[src/rtl/pwm_pkg.sv]
// Shared definitions for the PWM capture block: FSM encoding and default sizes.
package pwm_pkg;

    typedef enum logic [1:0] {
        ST_IDLE  = 2'd0,   // waiting to see the input low before arming
        ST_ARMED = 2'd1,   // input known low, waiting for the first rise
        ST_HIGH  = 2'd2,   // measuring the high phase
        ST_LOW   = 2'd3    // measuring the low phase, next rise closes the period
    } state_t;

    localparam int unsigned DEF_W           = 32;
    localparam int unsigned DEF_SYNC_STAGES = 2;

endpackage

[src/rtl/pwm_capture_sync_edge.sv]
// Synchronizer chain for an asynchronous input, with one extra delay flop so
// single-cycle rise/fall strobes can be derived in the destination domain.
module sync_edge #(
    parameter int unsigned SYNC_STAGES = 2
) (
    input  logic i_clk,
    input  logic rst_n,
    input  logic d,
    output logic level,
    output logic rise,
    output logic fall
);

    logic [SYNC_STAGES-1:0] chain;
    logic                   level_d;

    // Shift the raw input through the synchronizer, then keep one delayed copy.
    always_ff @(posedge i_clk or negedge rst_n) begin
        if (!rst_n) begin
            chain   <= '0;
            level_d <= 1'b0;
        end else begin
            chain   <= {chain[SYNC_STAGES-2:0], d};
            level_d <= chain[SYNC_STAGES-1];
        end
    end

    assign level = chain[SYNC_STAGES-1];
    assign rise  = level & ~level_d;
    assign fall  = ~level & level_d;

endmodule

[src/rtl/pwm_capture.sv]
// Measures period and high time of an asynchronous PWM / divided-clock input
// in i_clk cycles, and flags loss of signal when no edge arrives in time.
//
// Output handshake: o_valid is a one-cycle strobe with no back-pressure; the
// consumer must take o_period/o_high in the cycle o_valid is high (both also
// hold until the next strobe). o_timeout is a level, cleared with o_valid.
module pwm_capture
    import pwm_pkg::*;
#(
    parameter int unsigned W           = DEF_W,
    parameter int unsigned SYNC_STAGES = DEF_SYNC_STAGES,
    parameter logic [W-1:0] TIMEOUT    = '1
) (
    input  logic         i_clk,
    input  logic         rst_n,
    input  logic         i_pwm,
    output logic [W-1:0] o_period,
    output logic [W-1:0] o_high,
    output logic         o_valid,
    output logic         o_timeout,
    output state_t       dbg_state
);

    localparam logic [W-1:0] CNT_ONE = {{(W-1){1'b0}}, 1'b1};

    logic s, rise, fall;

    sync_edge #(
        .SYNC_STAGES(SYNC_STAGES)
    ) u_sync (
        .i_clk (i_clk),
        .rst_n (rst_n),
        .d     (i_pwm),
        .level (s),
        .rise  (rise),
        .fall  (fall)
    );

    // After reset the synchronizer outputs 0 until the real input has walked
    // through it; warm marks when s can be trusted, so an input that is already
    // high at reset release is not mistaken for low-then-rise.
    logic [SYNC_STAGES:0] warm;
    logic                 primed;

    // Fill the warm-up shift register with ones after reset.
    always_ff @(posedge i_clk or negedge rst_n) begin
        if (!rst_n) warm <= '0;
        else        warm <= {warm[SYNC_STAGES-1:0], 1'b1};
    end

    assign primed = warm[SYNC_STAGES];

    state_t       state, state_nx;
    logic [W-1:0] cnt, cnt_nx;
    logic [W-1:0] high_cap, high_cap_nx;
    logic [W-1:0] period_nx, high_nx;
    logic         valid_nx, timeout_nx;

    // Register FSM state, counter, captured high time and all outputs.
    always_ff @(posedge i_clk or negedge rst_n) begin
        if (!rst_n) begin
            state     <= ST_IDLE;
            cnt       <= '0;
            high_cap  <= '0;
            o_period  <= '0;
            o_high    <= '0;
            o_valid   <= 1'b0;
            o_timeout <= 1'b0;
        end else begin
            state     <= state_nx;
            cnt       <= cnt_nx;
            high_cap  <= high_cap_nx;
            o_period  <= period_nx;
            o_high    <= high_nx;
            o_valid   <= valid_nx;
            o_timeout <= timeout_nx;
        end
    end

    // Next-state, counter and result logic; an edge takes priority over timeout.
    always_comb begin
        state_nx    = state;
        cnt_nx      = cnt;
        high_cap_nx = high_cap;
        period_nx   = o_period;
        high_nx     = o_high;
        valid_nx    = 1'b0;
        timeout_nx  = o_timeout;

        // Counter restarts at 1 on each rise; it saturates at TIMEOUT so a
        // late edge in the timeout cycle still cannot wrap it.
        if (rise) begin
            cnt_nx = CNT_ONE;
        end else if ((state == ST_HIGH || state == ST_LOW) && cnt != TIMEOUT) begin
            cnt_nx = cnt + CNT_ONE;
        end

        case (state)
            ST_IDLE: begin
                if (primed && !s) state_nx = ST_ARMED;
            end
            ST_ARMED: begin
                if (rise) state_nx = ST_HIGH;
            end
            ST_HIGH: begin
                if (fall) begin
                    state_nx    = ST_LOW;
                    high_cap_nx = cnt;
                end else if (cnt == TIMEOUT) begin
                    state_nx   = ST_IDLE;
                    timeout_nx = 1'b1;
                end
            end
            ST_LOW: begin
                if (rise) begin
                    state_nx   = ST_HIGH;
                    period_nx  = cnt;
                    high_nx    = high_cap;
                    valid_nx   = 1'b1;
                    timeout_nx = 1'b0;
                end else if (cnt == TIMEOUT) begin
                    state_nx   = ST_IDLE;
                    timeout_nx = 1'b1;
                end
            end
            default: state_nx = ST_IDLE;
        endcase
    end

    assign dbg_state = state;

endmodule

[config.mk]
export PLATFORM = asap7
export DESIGN_NAME = pwm_capture
export DESIGN_NICKNAME = d
export VERILOG_FILES = /design/src/rtl/pwm_pkg.sv /design/src/rtl/pwm_capture_sync_edge.sv /design/src/rtl/pwm_capture.sv
export SDC_FILE = /design/constraint.sdc
export NUM_CORES = 1
export LEC_CHECK = 0
export ABC_AREA = 1
export BUFFER_PORTS_ARGS = -buffer_cell BUFx2_ASAP7_75t_R
export CELL_PAD_IN_SITES_DETAIL_PLACEMENT = 1
export CELL_PAD_IN_SITES_GLOBAL_PLACEMENT = 1
export CORE_ASPECT_RATIO = 2
export CORE_UTILIZATION = 45
export CORNER = TC
export CTS_CLUSTER_DIAMETER = 40
export DETAILED_ROUTE_END_ITERATION = 12
export HOLD_SLACK_MARGIN = 6.0
export PLACE_DENSITY_LB_ADDON = 0.1
export SLEW_MARGIN = 0
export SYNTH_ARGS = -nofsm -noshare
export SYNTH_HDL_FRONTEND = slang
export SYNTH_SLANG_ARGS = --single-unit
export TNS_END_PERCENT = 100
[constraint.sdc]
# times in ps, capacitances in fF
create_clock -name i_clk -period 387 [get_ports i_clk]
set_clock_uncertainty 15 [all_clocks]
set_input_delay 116.1 -clock i_clk [delete_from_list [all_inputs] [get_ports i_clk]]
set_output_delay 116.1 -clock i_clk [all_outputs]
set_load 1 [all_outputs]
[asap7_excerpts/config.mk]
# Excerpt of asap7/config.mk
# The design's config.mk overrides what is set with ?=.
export DONT_USE_CELLS          = *x1p*_ASAP7* *xp*_ASAP7*
export DONT_USE_CELLS          += SDF* ICG*
export PLACE_DENSITY ?= 0.60
export MIN_ROUTING_LAYER       ?= M2
export MIN_CLK_ROUTING_LAYER   ?= M4
export MAX_ROUTING_LAYER       ?= M7
[asap7_excerpts/tech.lef]
# Excerpt of asap7/lef/asap7_tech_1x_201209.lef
LAYER M1
  TYPE ROUTING ;
  DIRECTION VERTICAL ;
  PITCH 0.036 ;
  WIDTH 0.018 ;
END M1
LAYER M2
  TYPE ROUTING ;
  DIRECTION HORIZONTAL ;
  WIDTH 0.018 ;
  PITCH 0.045 0.036 ;
END M2
LAYER M3
  TYPE ROUTING ;
  DIRECTION VERTICAL ;
  PITCH 0.036 ;
  WIDTH 0.018 ;
END M3
LAYER M4
  TYPE ROUTING ;
  DIRECTION HORIZONTAL ;
  PITCH 0.048 ;
  WIDTH 0.024 ;
END M4
LAYER M5
  TYPE ROUTING ;
  DIRECTION VERTICAL ;
  PITCH 0.048 ;
  WIDTH 0.024 ;
END M5
LAYER M6
  TYPE ROUTING ;
  DIRECTION HORIZONTAL ;
  PITCH 0.064 ;
  WIDTH 0.032 ;
END M6
LAYER M7
  TYPE ROUTING ;
  DIRECTION VERTICAL ;
  PITCH 0.064 ;
  WIDTH 0.032 ;
  TYPE ROUTING ;
  DIRECTION VERTICAL ;
END M7
# Excerpt of asap7/lef/asap7sc7p5t_28_R_1x_220121a.lef
SITE asap7sc7p5t
  CLASS CORE ;
  SIZE 0.054 BY 0.270 ;
END asap7sc7p5t
[asap7_excerpts/setRC.tcl]
# Excerpt of asap7/setRC.tcl
# Resistance in kohm and capacitance in fF, per um of wire. Final timing uses extracted values instead.
set_layer_rc -layer M2 -resistance 4.62311E-02 -capacitance 1.84542E-01
set_layer_rc -layer M3 -resistance 3.63251E-02 -capacitance 1.53955E-01
set_layer_rc -layer M4 -resistance 2.03083E-02 -capacitance 1.89434E-01
set_layer_rc -layer M5 -resistance 1.93005E-02 -capacitance 1.71593E-01
set_layer_rc -layer M6 -resistance 1.18619E-02 -capacitance 1.76146E-01
set_layer_rc -layer M7 -resistance 1.25311E-02 -capacitance 1.47030E-01
set_wire_rc -signal -resistance 3.23151E-02 -capacitance 1.73323E-01
set_wire_rc -clock -resistance 5.13971E-02 -capacitance 1.44549E-01
[asap7_excerpts/cells.lib]
/* Parts of the Liberty data used for synthesis and timing (excerpt, values as in the source).
   Cells: for some kinds of gate, the type with the most total area after synthesis. It also covers
   part of the worst setup path after layout. Some of that path's arcs have their delay table, with
   only the index points near the path's slews and loads. Units and nominal conditions, the same in
   each file, are given once. Everything else is left out. */
/* asap7/lib/NLDM/asap7sc7p5t_AO_RVT_TT_nldm_211120.lib.gz */
library (asap7sc7p5t_AO_RVT_TT_nldm_211120) {
  delay_model : table_lookup;
  capacitive_load_unit (1,ff);
  leakage_power_unit : "1pW";
  time_unit : "1ps";
  voltage_unit : "1V";
  nom_temperature : 25;
  nom_voltage : 0.7;
  operating_conditions (PVT_0P7V_25C) {
    process : 1;
    temperature : 25;
    voltage : 0.7;
  }
  cell (AO21x1_ASAP7_75t_R) {
    area : 0.08748;
    leakage_power () {
      value : 121.333;
    }
    pin (Y) {
      direction : output;
      function : "(A1 * A2) + (B)";
      max_capacitance : 46.08;
    }
    pin (A1) {
      direction : input;
      capacitance : 0.556025;
      rise_capacitance : 0.556025;
      fall_capacitance : 0.547479;
    }
    pin (A2) {
      direction : input;
      capacitance : 0.57002;
      rise_capacitance : 0.57002;
      fall_capacitance : 0.56961;
    }
    pin (B) {
      direction : input;
      capacitance : 0.570737;
      rise_capacitance : 0.56451;
      fall_capacitance : 0.570737;
    }
  }
}
/* asap7/lib/NLDM/asap7sc7p5t_INVBUF_RVT_TT_nldm_220122.lib.gz */
library (asap7sc7p5t_INVBUF_RVT_TT_nldm_211120) {
  cell (INVx1_ASAP7_75t_R) {
    area : 0.04374;
    leakage_power () {
      value : 51.1588;
    }
    pin (Y) {
      direction : output;
      function : "!A";
      max_capacitance : 46.08;
    }
    pin (A) {
      direction : input;
      capacitance : 0.619928;
      rise_capacitance : 0.619928;
      fall_capacitance : 0.619647;
    }
  }
}
/* asap7/lib/NLDM/asap7sc7p5t_OA_RVT_TT_nldm_211120.lib.gz */
library (asap7sc7p5t_OA_RVT_TT_nldm_211120) {
  lu_table_template (delay_template_7x7_x1) {
    variable_1 : input_net_transition;
    variable_2 : total_output_net_capacitance;
  }
  cell (OAI21x1_ASAP7_75t_R) {
    area : 0.11664;
    pin (Y) {
      direction : output;
      function : "(!A1 * !A2) + (!B)";
      max_capacitance : 46.08;
      timing () {
        related_pin : "A2";
        timing_sense : negative_unate;
        timing_type : combinational;
        cell_rise (delay_template_7x7_x1) {
          index_1 ("10, 20, 40");
          index_2 ("5.76, 11.52");
          values ( \
            "31.3675, 53.6559", \
            "34.0502, 56.3046", \
            "39.3948, 61.8334" \
          );
        }
      }
    }
    pin (A1) {
      direction : input;
      capacitance : 1.1124;
      rise_capacitance : 1.1124;
      fall_capacitance : 1.09705;
    }
    pin (A2) {
      direction : input;
      capacitance : 0.952497;
      rise_capacitance : 0.952497;
      fall_capacitance : 0.952422;
    }
    pin (B) {
      direction : input;
      capacitance : 1.25069;
      rise_capacitance : 1.24855;
      fall_capacitance : 1.25069;
    }
  }
}
/* asap7/lib/NLDM/asap7sc7p5t_SEQ_RVT_TT_nldm_220123.lib */
library (asap7sc7p5t_SEQ_RVT_TT_nldm_220123) {
  lu_table_template (delay_template_7x7) {
    variable_1 : input_net_transition;
    variable_2 : total_output_net_capacitance;
  }
  cell (DFFASRHQNx1_ASAP7_75t_R) {
    area : 0.37908;
    leakage_power () {
      value : 288.555;
    }
    pin (QN) {
      direction : output;
      function : "IQN";
      max_capacitance : 46.08;
      timing () {
        related_pin : "CLK";
        timing_sense : non_unate;
        timing_type : rising_edge;
        cell_fall (delay_template_7x7) {
          index_1 ("10, 20");
          index_2 ("2.88, 5.76, 11.52");
          values ( \
            "68.9454, 82.3745, 103.994", \
            "72.3062, 85.7377, 107.359" \
          );
        }
      }
    }
    pin (CLK) {
      direction : input;
      capacitance : 0.462899;
      rise_capacitance : 0.462899;
      fall_capacitance : 0.461096;
    }
    pin (D) {
      direction : input;
      capacitance : 0.561679;
      rise_capacitance : 0.561679;
      fall_capacitance : 0.558755;
    }
    pin (RESETN) {
      direction : input;
      capacitance : 0.73979;
      rise_capacitance : 0.73979;
      fall_capacitance : 0.737324;
    }
    pin (SETN) {
      direction : input;
      capacitance : 1.07945;
      rise_capacitance : 1.07724;
      fall_capacitance : 1.07945;
    }
    ff (IQN,IQNN) {
      clear : "!SETN";
      clocked_on : "CLK";
      next_state : "!D";
      preset : "!RESETN";
    }
  }
}
/* asap7/lib/NLDM/asap7sc7p5t_SIMPLE_RVT_TT_nldm_211120.lib.gz */
library (asap7sc7p5t_SIMPLE_RVT_TT_nldm_211120) {
  lu_table_template (delay_template_7x7_x1) {
    variable_1 : input_net_transition;
    variable_2 : total_output_net_capacitance;
  }
  cell (NAND2x1_ASAP7_75t_R) {
    area : 0.08748;
    leakage_power () {
      value : 91.2355;
    }
    pin (Y) {
      direction : output;
      function : "(!A) + (!B)";
      max_capacitance : 46.08;
      timing () {
        related_pin : "B";
        timing_sense : negative_unate;
        timing_type : combinational;
        cell_rise (delay_template_7x7_x1) {
          index_1 ("40, 80");
          index_2 ("1.44, 2.88");
          values ( \
            "22.5123, 29.8862", \
            "30.6965, 40.686" \
          );
        }
      }
    }
    pin (A) {
      direction : input;
      capacitance : 0.990183;
      rise_capacitance : 0.990183;
      fall_capacitance : 0.953971;
    }
    pin (B) {
      direction : input;
      capacitance : 0.990331;
      rise_capacitance : 0.988843;
      fall_capacitance : 0.990331;
    }
  }
  cell (NOR2x1_ASAP7_75t_R) {
    area : 0.08748;
    leakage_power () {
      value : 82.0628;
    }
    pin (Y) {
      direction : output;
      function : "(!A * !B)";
      max_capacitance : 46.08;
      timing () {
        related_pin : "B";
        timing_sense : negative_unate;
        timing_type : combinational;
        cell_rise (delay_template_7x7_x1) {
          index_1 ("40, 80");
          index_2 ("1.44, 2.88, 5.76");
          values ( \
            "20.4139, 27.8606, 39.4473", \
            "26.358, 36.3008, 51.8688" \
          );
        }
      }
    }
    pin (A) {
      direction : input;
      capacitance : 1.00136;
      rise_capacitance : 0.963743;
      fall_capacitance : 1.00136;
    }
    pin (B) {
      direction : input;
      capacitance : 1.01718;
      rise_capacitance : 1.01718;
      fall_capacitance : 1.01471;
    }
  }
}
Cells and area after synthesis, for the excerpt's cell types
Instances and area
  DFFASRHQNx1: number 138, area of all instances 52.313 µm²
  NOR2x1: number 129, area of all instances 11.285 µm²
  AO21x1: number 88, area of all instances 7.698 µm²
  NAND2x1: number 72, area of all instances 6.299 µm²
  INVx1: number 127, area of all instances 5.555 µm²
  OAI21x1: number 15, area of all instances 1.750 µm²
  types not in the excerpt (20): number 136, area of all instances 14.186 µm²
  total: number 705, area of all instances 99.086 µm²

Cell delays on the worst setup path of the routed design
Extracted parasitics: loads include the wires, and delays are computed at the effective capacitance, not at the whole load.
Start of the path
  path type: register to register
  clock arrival at the launching flip-flop: 84.1 ps
Arcs
  DFFASRHQNx1: arc CLK -> QN, edge in and out rise -> fall, wire delay to the input 0.0 ps, input transition 15.0 ps, fanout 4, output load 4.23 fF, cell delay 76.7 ps
  NOR2x1: arc B -> Y, edge in and out fall -> rise, wire delay to the input 0.3 ps, input transition 49.0 ps, fanout 2, output load 2.31 fF, cell delay 26.5 ps
  NAND2x1: arc A -> Y, edge in and out rise -> fall, wire delay to the input 0.2 ps, input transition 33.5 ps, fanout 2, output load 1.87 fF, cell delay 16.7 ps
  NOR2x1: arc A -> Y, edge in and out fall -> rise, wire delay to the input 0.2 ps, input transition 18.2 ps, fanout 2, output load 3.21 fF, cell delay 23.0 ps
  NAND2x2: arc B -> Y, edge in and out rise -> fall, wire delay to the input 0.5 ps, input transition 34.6 ps, fanout 6, output load 6.28 fF, cell delay 22.4 ps
  OAI21x1: arc A2 -> Y, edge in and out fall -> rise, wire delay to the input 0.8 ps, input transition 28.9 ps, fanout 6, output load 7.99 fF, cell delay 44.8 ps
  NAND2x2: arc B -> Y, edge in and out rise -> fall, wire delay to the input 0.6 ps, input transition 78.8 ps, fanout 4, output load 5.24 fF, cell delay 28.2 ps
  BUFx3: arc A -> Y, edge in and out fall -> fall, wire delay to the input 0.2 ps, input transition 35.7 ps, fanout 13, output load 15.54 fF, cell delay 42.0 ps
  NAND2x1: arc B -> Y, edge in and out fall -> rise, wire delay to the input 1.4 ps, input transition 43.7 ps, fanout 2, output load 1.67 fF, cell delay 24.5 ps
  OA21x2: arc A2 -> Y, edge in and out rise -> rise, wire delay to the input 0.1 ps, input transition 26.8 ps, fanout 1, output load 0.64 fF, cell delay 24.8 ps
At the end point
  arrival: 418.1 ps
  required time: 436.7 ps
  setup slack: 18.5 ps

==> results.toml <==
[status]
status = "complete, no violations"

[pwr]
ir_worst_vdd_mv = 5.499
p_per_area_nw_per_um2 = 9429
intPower_mw = 0.7574
power_mw = 1.131
power.share.clock_pct = 38.7
leakage_nw = 84.00
switching_share_pct = 33.02
p_comb_share_pct = 26.1
power_frac_seq_pct = 35.2
p_sw_mw = 0.3734

[worst_setup_path]
slowest_stage = "DFFASRHQNx1"
cp-end-kind = "flop"
crit_family = "simple AND/OR/NAND/NOR gates"
critPathBufInv = 1
path_class = "reg -> reg"
max_stage_delay_ps = 77
startpoint_type = "flop"
crit_chain = "NOR2x1 > NAND2x1 > NOR2x1 > NAND2x2 > OAI21x1 > NAND2x2 > BUFx3 > NAND2x1 > OA21x2"
arrival_ps = 418
critPathMaxFanout = 13
required_ps = 437

[drt]
drt_iter0_markers = 80
vias_per_cell = 5.798
ant_nets = 0
vias = 6308
drt-pass1-iter-count = 4
drc = 0
post_drt_wl_per_cell_um = 1.821
routed_wl_mm = 1.981

[clocking]
clock_latency_ps = 85
cts_tree = "built"
clock-sinks = 138
cts_buffers = 17
clock_path_buffers = 2
cts_hold_buf = 0
path_clk_slew_ps = 15
postCtsSetupBuffers = 0
cts_root_buffer = "BUFx4"
cts_max_level = 4

[grt]
grt_pass1_wl_mm = 3.229
grt_max_degree = 89
grt_pass1_vias = 6483
overflow = 0
grt_usage_pct = 8.895

[synth]
synth_compound_area_share_pct = 15.67
synth_area_leaders = "DFFASRHQNx1, NOR2x1, AO21x1, NAND2x1, INVx1"
syn_area_um2 = 99.09
synthArstFlopShare_pct = 100.0
synth-seq-area-share_pct = 52.80
synth_fa_ha_area_share_pct = 0
yosysWarnings = 1
yosysTopAreaCell = "DFFASRHQNx1"
ys_types = 26
synth-main-ff-cell = "DFFASRHQNx1"
synth_xor_xnor_area_share_pct = 0.3237
synth-simple-area-share_pct = 22.81
postSynthAreaPerCell_um2 = 0.1405
yosysTopAreaCellShare_pct = 52.80
syn_inst = 705
synth_comb_area_leader = "simple AND/OR/NAND/NOR gates"
ys_seq_elements = 138

[cells_and_area]
nets = 924
antenna_cells = 0
drive_above_1_share_pct = 19.38
area_growth_pct = 21.04

[sta]
period_needed_ps = 368.5
final-hold-violation-count = 0
slew_violations = 0
rsz0062_at_grt = "no"
finalSetupTns_ps = 0
setup_viol = 0
post-route-period-util_pct = 95.21
fmax_ghz = 2.714
worst_pin_slew_ps = 204.4
relSlewSlack_pct = 36.11

[place]
portBuffers = 70
hpwl_mm = 1.494
gp_congestion = 0.5366

[die]
ioPinCount = 71
core_um2 = 216.7
rows = 77
die_area_um2 = 287.1
die_h_um = 22.98
die_w_um = 12.49
start_util_pct = 45.73

[hold_path]
hp-class = "in -> reg"

[flow_run]
cap_violations = 0
[cell families after synthesis]
| kind of cell | count (synthesis) |
|---|---|
| AOI/OAI and AO/OA | 159 |
| and+or+nand+nor | 243 |
| xor gates and xnor gates | 2 |
| DFF | 138 |
| other | 1 |
| buffers and inverters | 162 |
[power groups by stage]
stage          clock network (mW)  registers [mW]  logic (mW)
2_1_floorplan                   0           0.401       0.220
3_5_place_dp                    0           0.406       0.297
5_1_grt                     0.457           0.401       0.314
6_report                    0.437           0.399       0.295
4_1_cts                     0.443           0.399       0.298
3_3_place_gp                    0           0.404       0.292
[final cells by class]
type                    instances  area (um2)
multi-input cells             404       38.45
clock inverters                 7      0.5832
tie cells                     139       6.080
repair buffers                 91       7.319
clock buffers                  25       4.913
inverters                     130       5.788
fillers                      1562       96.74
well taps                     154       4.491
flip-flops and latches        138       52.31
[synthesized netlist by cell type (4+ instances only)]
master	count
AND2x2	12
AND3x1	4
AO21x1	88
AOI21x1	20
BUFx2	27
DFFASRHQNx1	138
INVx1	127
NAND2x1	72
NAND3x1	6
NOR2x1	129
NOR3x1	8
OA21x2	32
OAI21x1	15
OR3x1	5
[through the flow]
| step | hold slack [ps] | setup slack (ps) | cells | area [um2] | util (%) |
|---|---|---|---|---|---|
| floorplan | 31.63 | 51.91 | 843 | 105.1 | - |
| global placement | 32.51 | 32.44 | 1056 | 114.4 | 52.81 |
| detailed placement | 32.71 | 21.92 | 1056 | 114.4 | 52.81 |
| CTS | 14.63 | 20.65 | 1088 | 119.9 | 55.35 |
| global route | 10.01 | 1.587 | 1088 | 119.9 | 55.35 |
| finish | 17.41 | 18.52 | 1088 | 119.9 | 55.35 |
[worst reg2reg max path, stage delays in order, from the launching register on]
cell and delay, ps:
DFFASRHQNx1 77, NOR2x1 27, NAND2x1 17, NOR2x1 23, NAND2x2 23, OAI21x1 46, NAND2x2 29, BUFx3 42
NAND2x1 26, OA21x2 25
[worst paths after layout]
| kind | cells past startpoint | from | slack (ps) | to |
|---|---|---|---|---|
| setup / recovery | 9 | cnt[9] | 19 | cnt[0] |
| hold / removal | 1 | i_pwm | 17 | u_sync.chain[0] |
| setup reg to reg | 9 | cnt[9] | 19 | cnt[0] |
| hold reg to reg | 1 | warm[0] | 29 | warm[1] |
| max in group asynchronous | 2 | rst_n | 240 | cnt[22] |
| min in group asynchronous | 2 | rst_n | 38 | o_high[13] |
[per-layer routing]
layer / GRT usage, % / routed length (um)
M2: 16.94 / 666
M3: 20.65 / 1154
M4: 1.974 / 96
M5: 3.336 / 64
M6: 0 / 0
M7: 0 / 0
[registers in the layout, indices dropped and copies added (netlist names)]
name and count:
o_high 32, u_sync.chain 2, dbg_state 2, high_cap 32, warm 3, cnt 32
u_sync.level_d 1, o_period 32, o_timeout 1, o_valid 1
[layout by cell type, fill, tap and decap left out, types with 3 or more instances in the layout]
cell type,n
NAND2x1,72
BUFx6f,4
DFFASRHQNx1,138
AND2x2,12
BUFx3,16
OA211x2,3
BUFx2,69
BUFx10,22
AO21x1,88
NAND3x1,6
AND3x1,4
INVx3,4
NOR3x1,8
INVx1,126
OR3x1,5
OAI21x1,15
INVx4,4
TIEHIx1,139
OA21x2,32
BUFx8,3
NOR2x1,129
NAND2x2,3
AOI21x1,20
[timing repair]
action	CTS	global route
gates resized for setup	0	1
endpoints found under the setup margin	0	2
hold endpoints to repair	0	0
(Power assumes the default switching activity.)
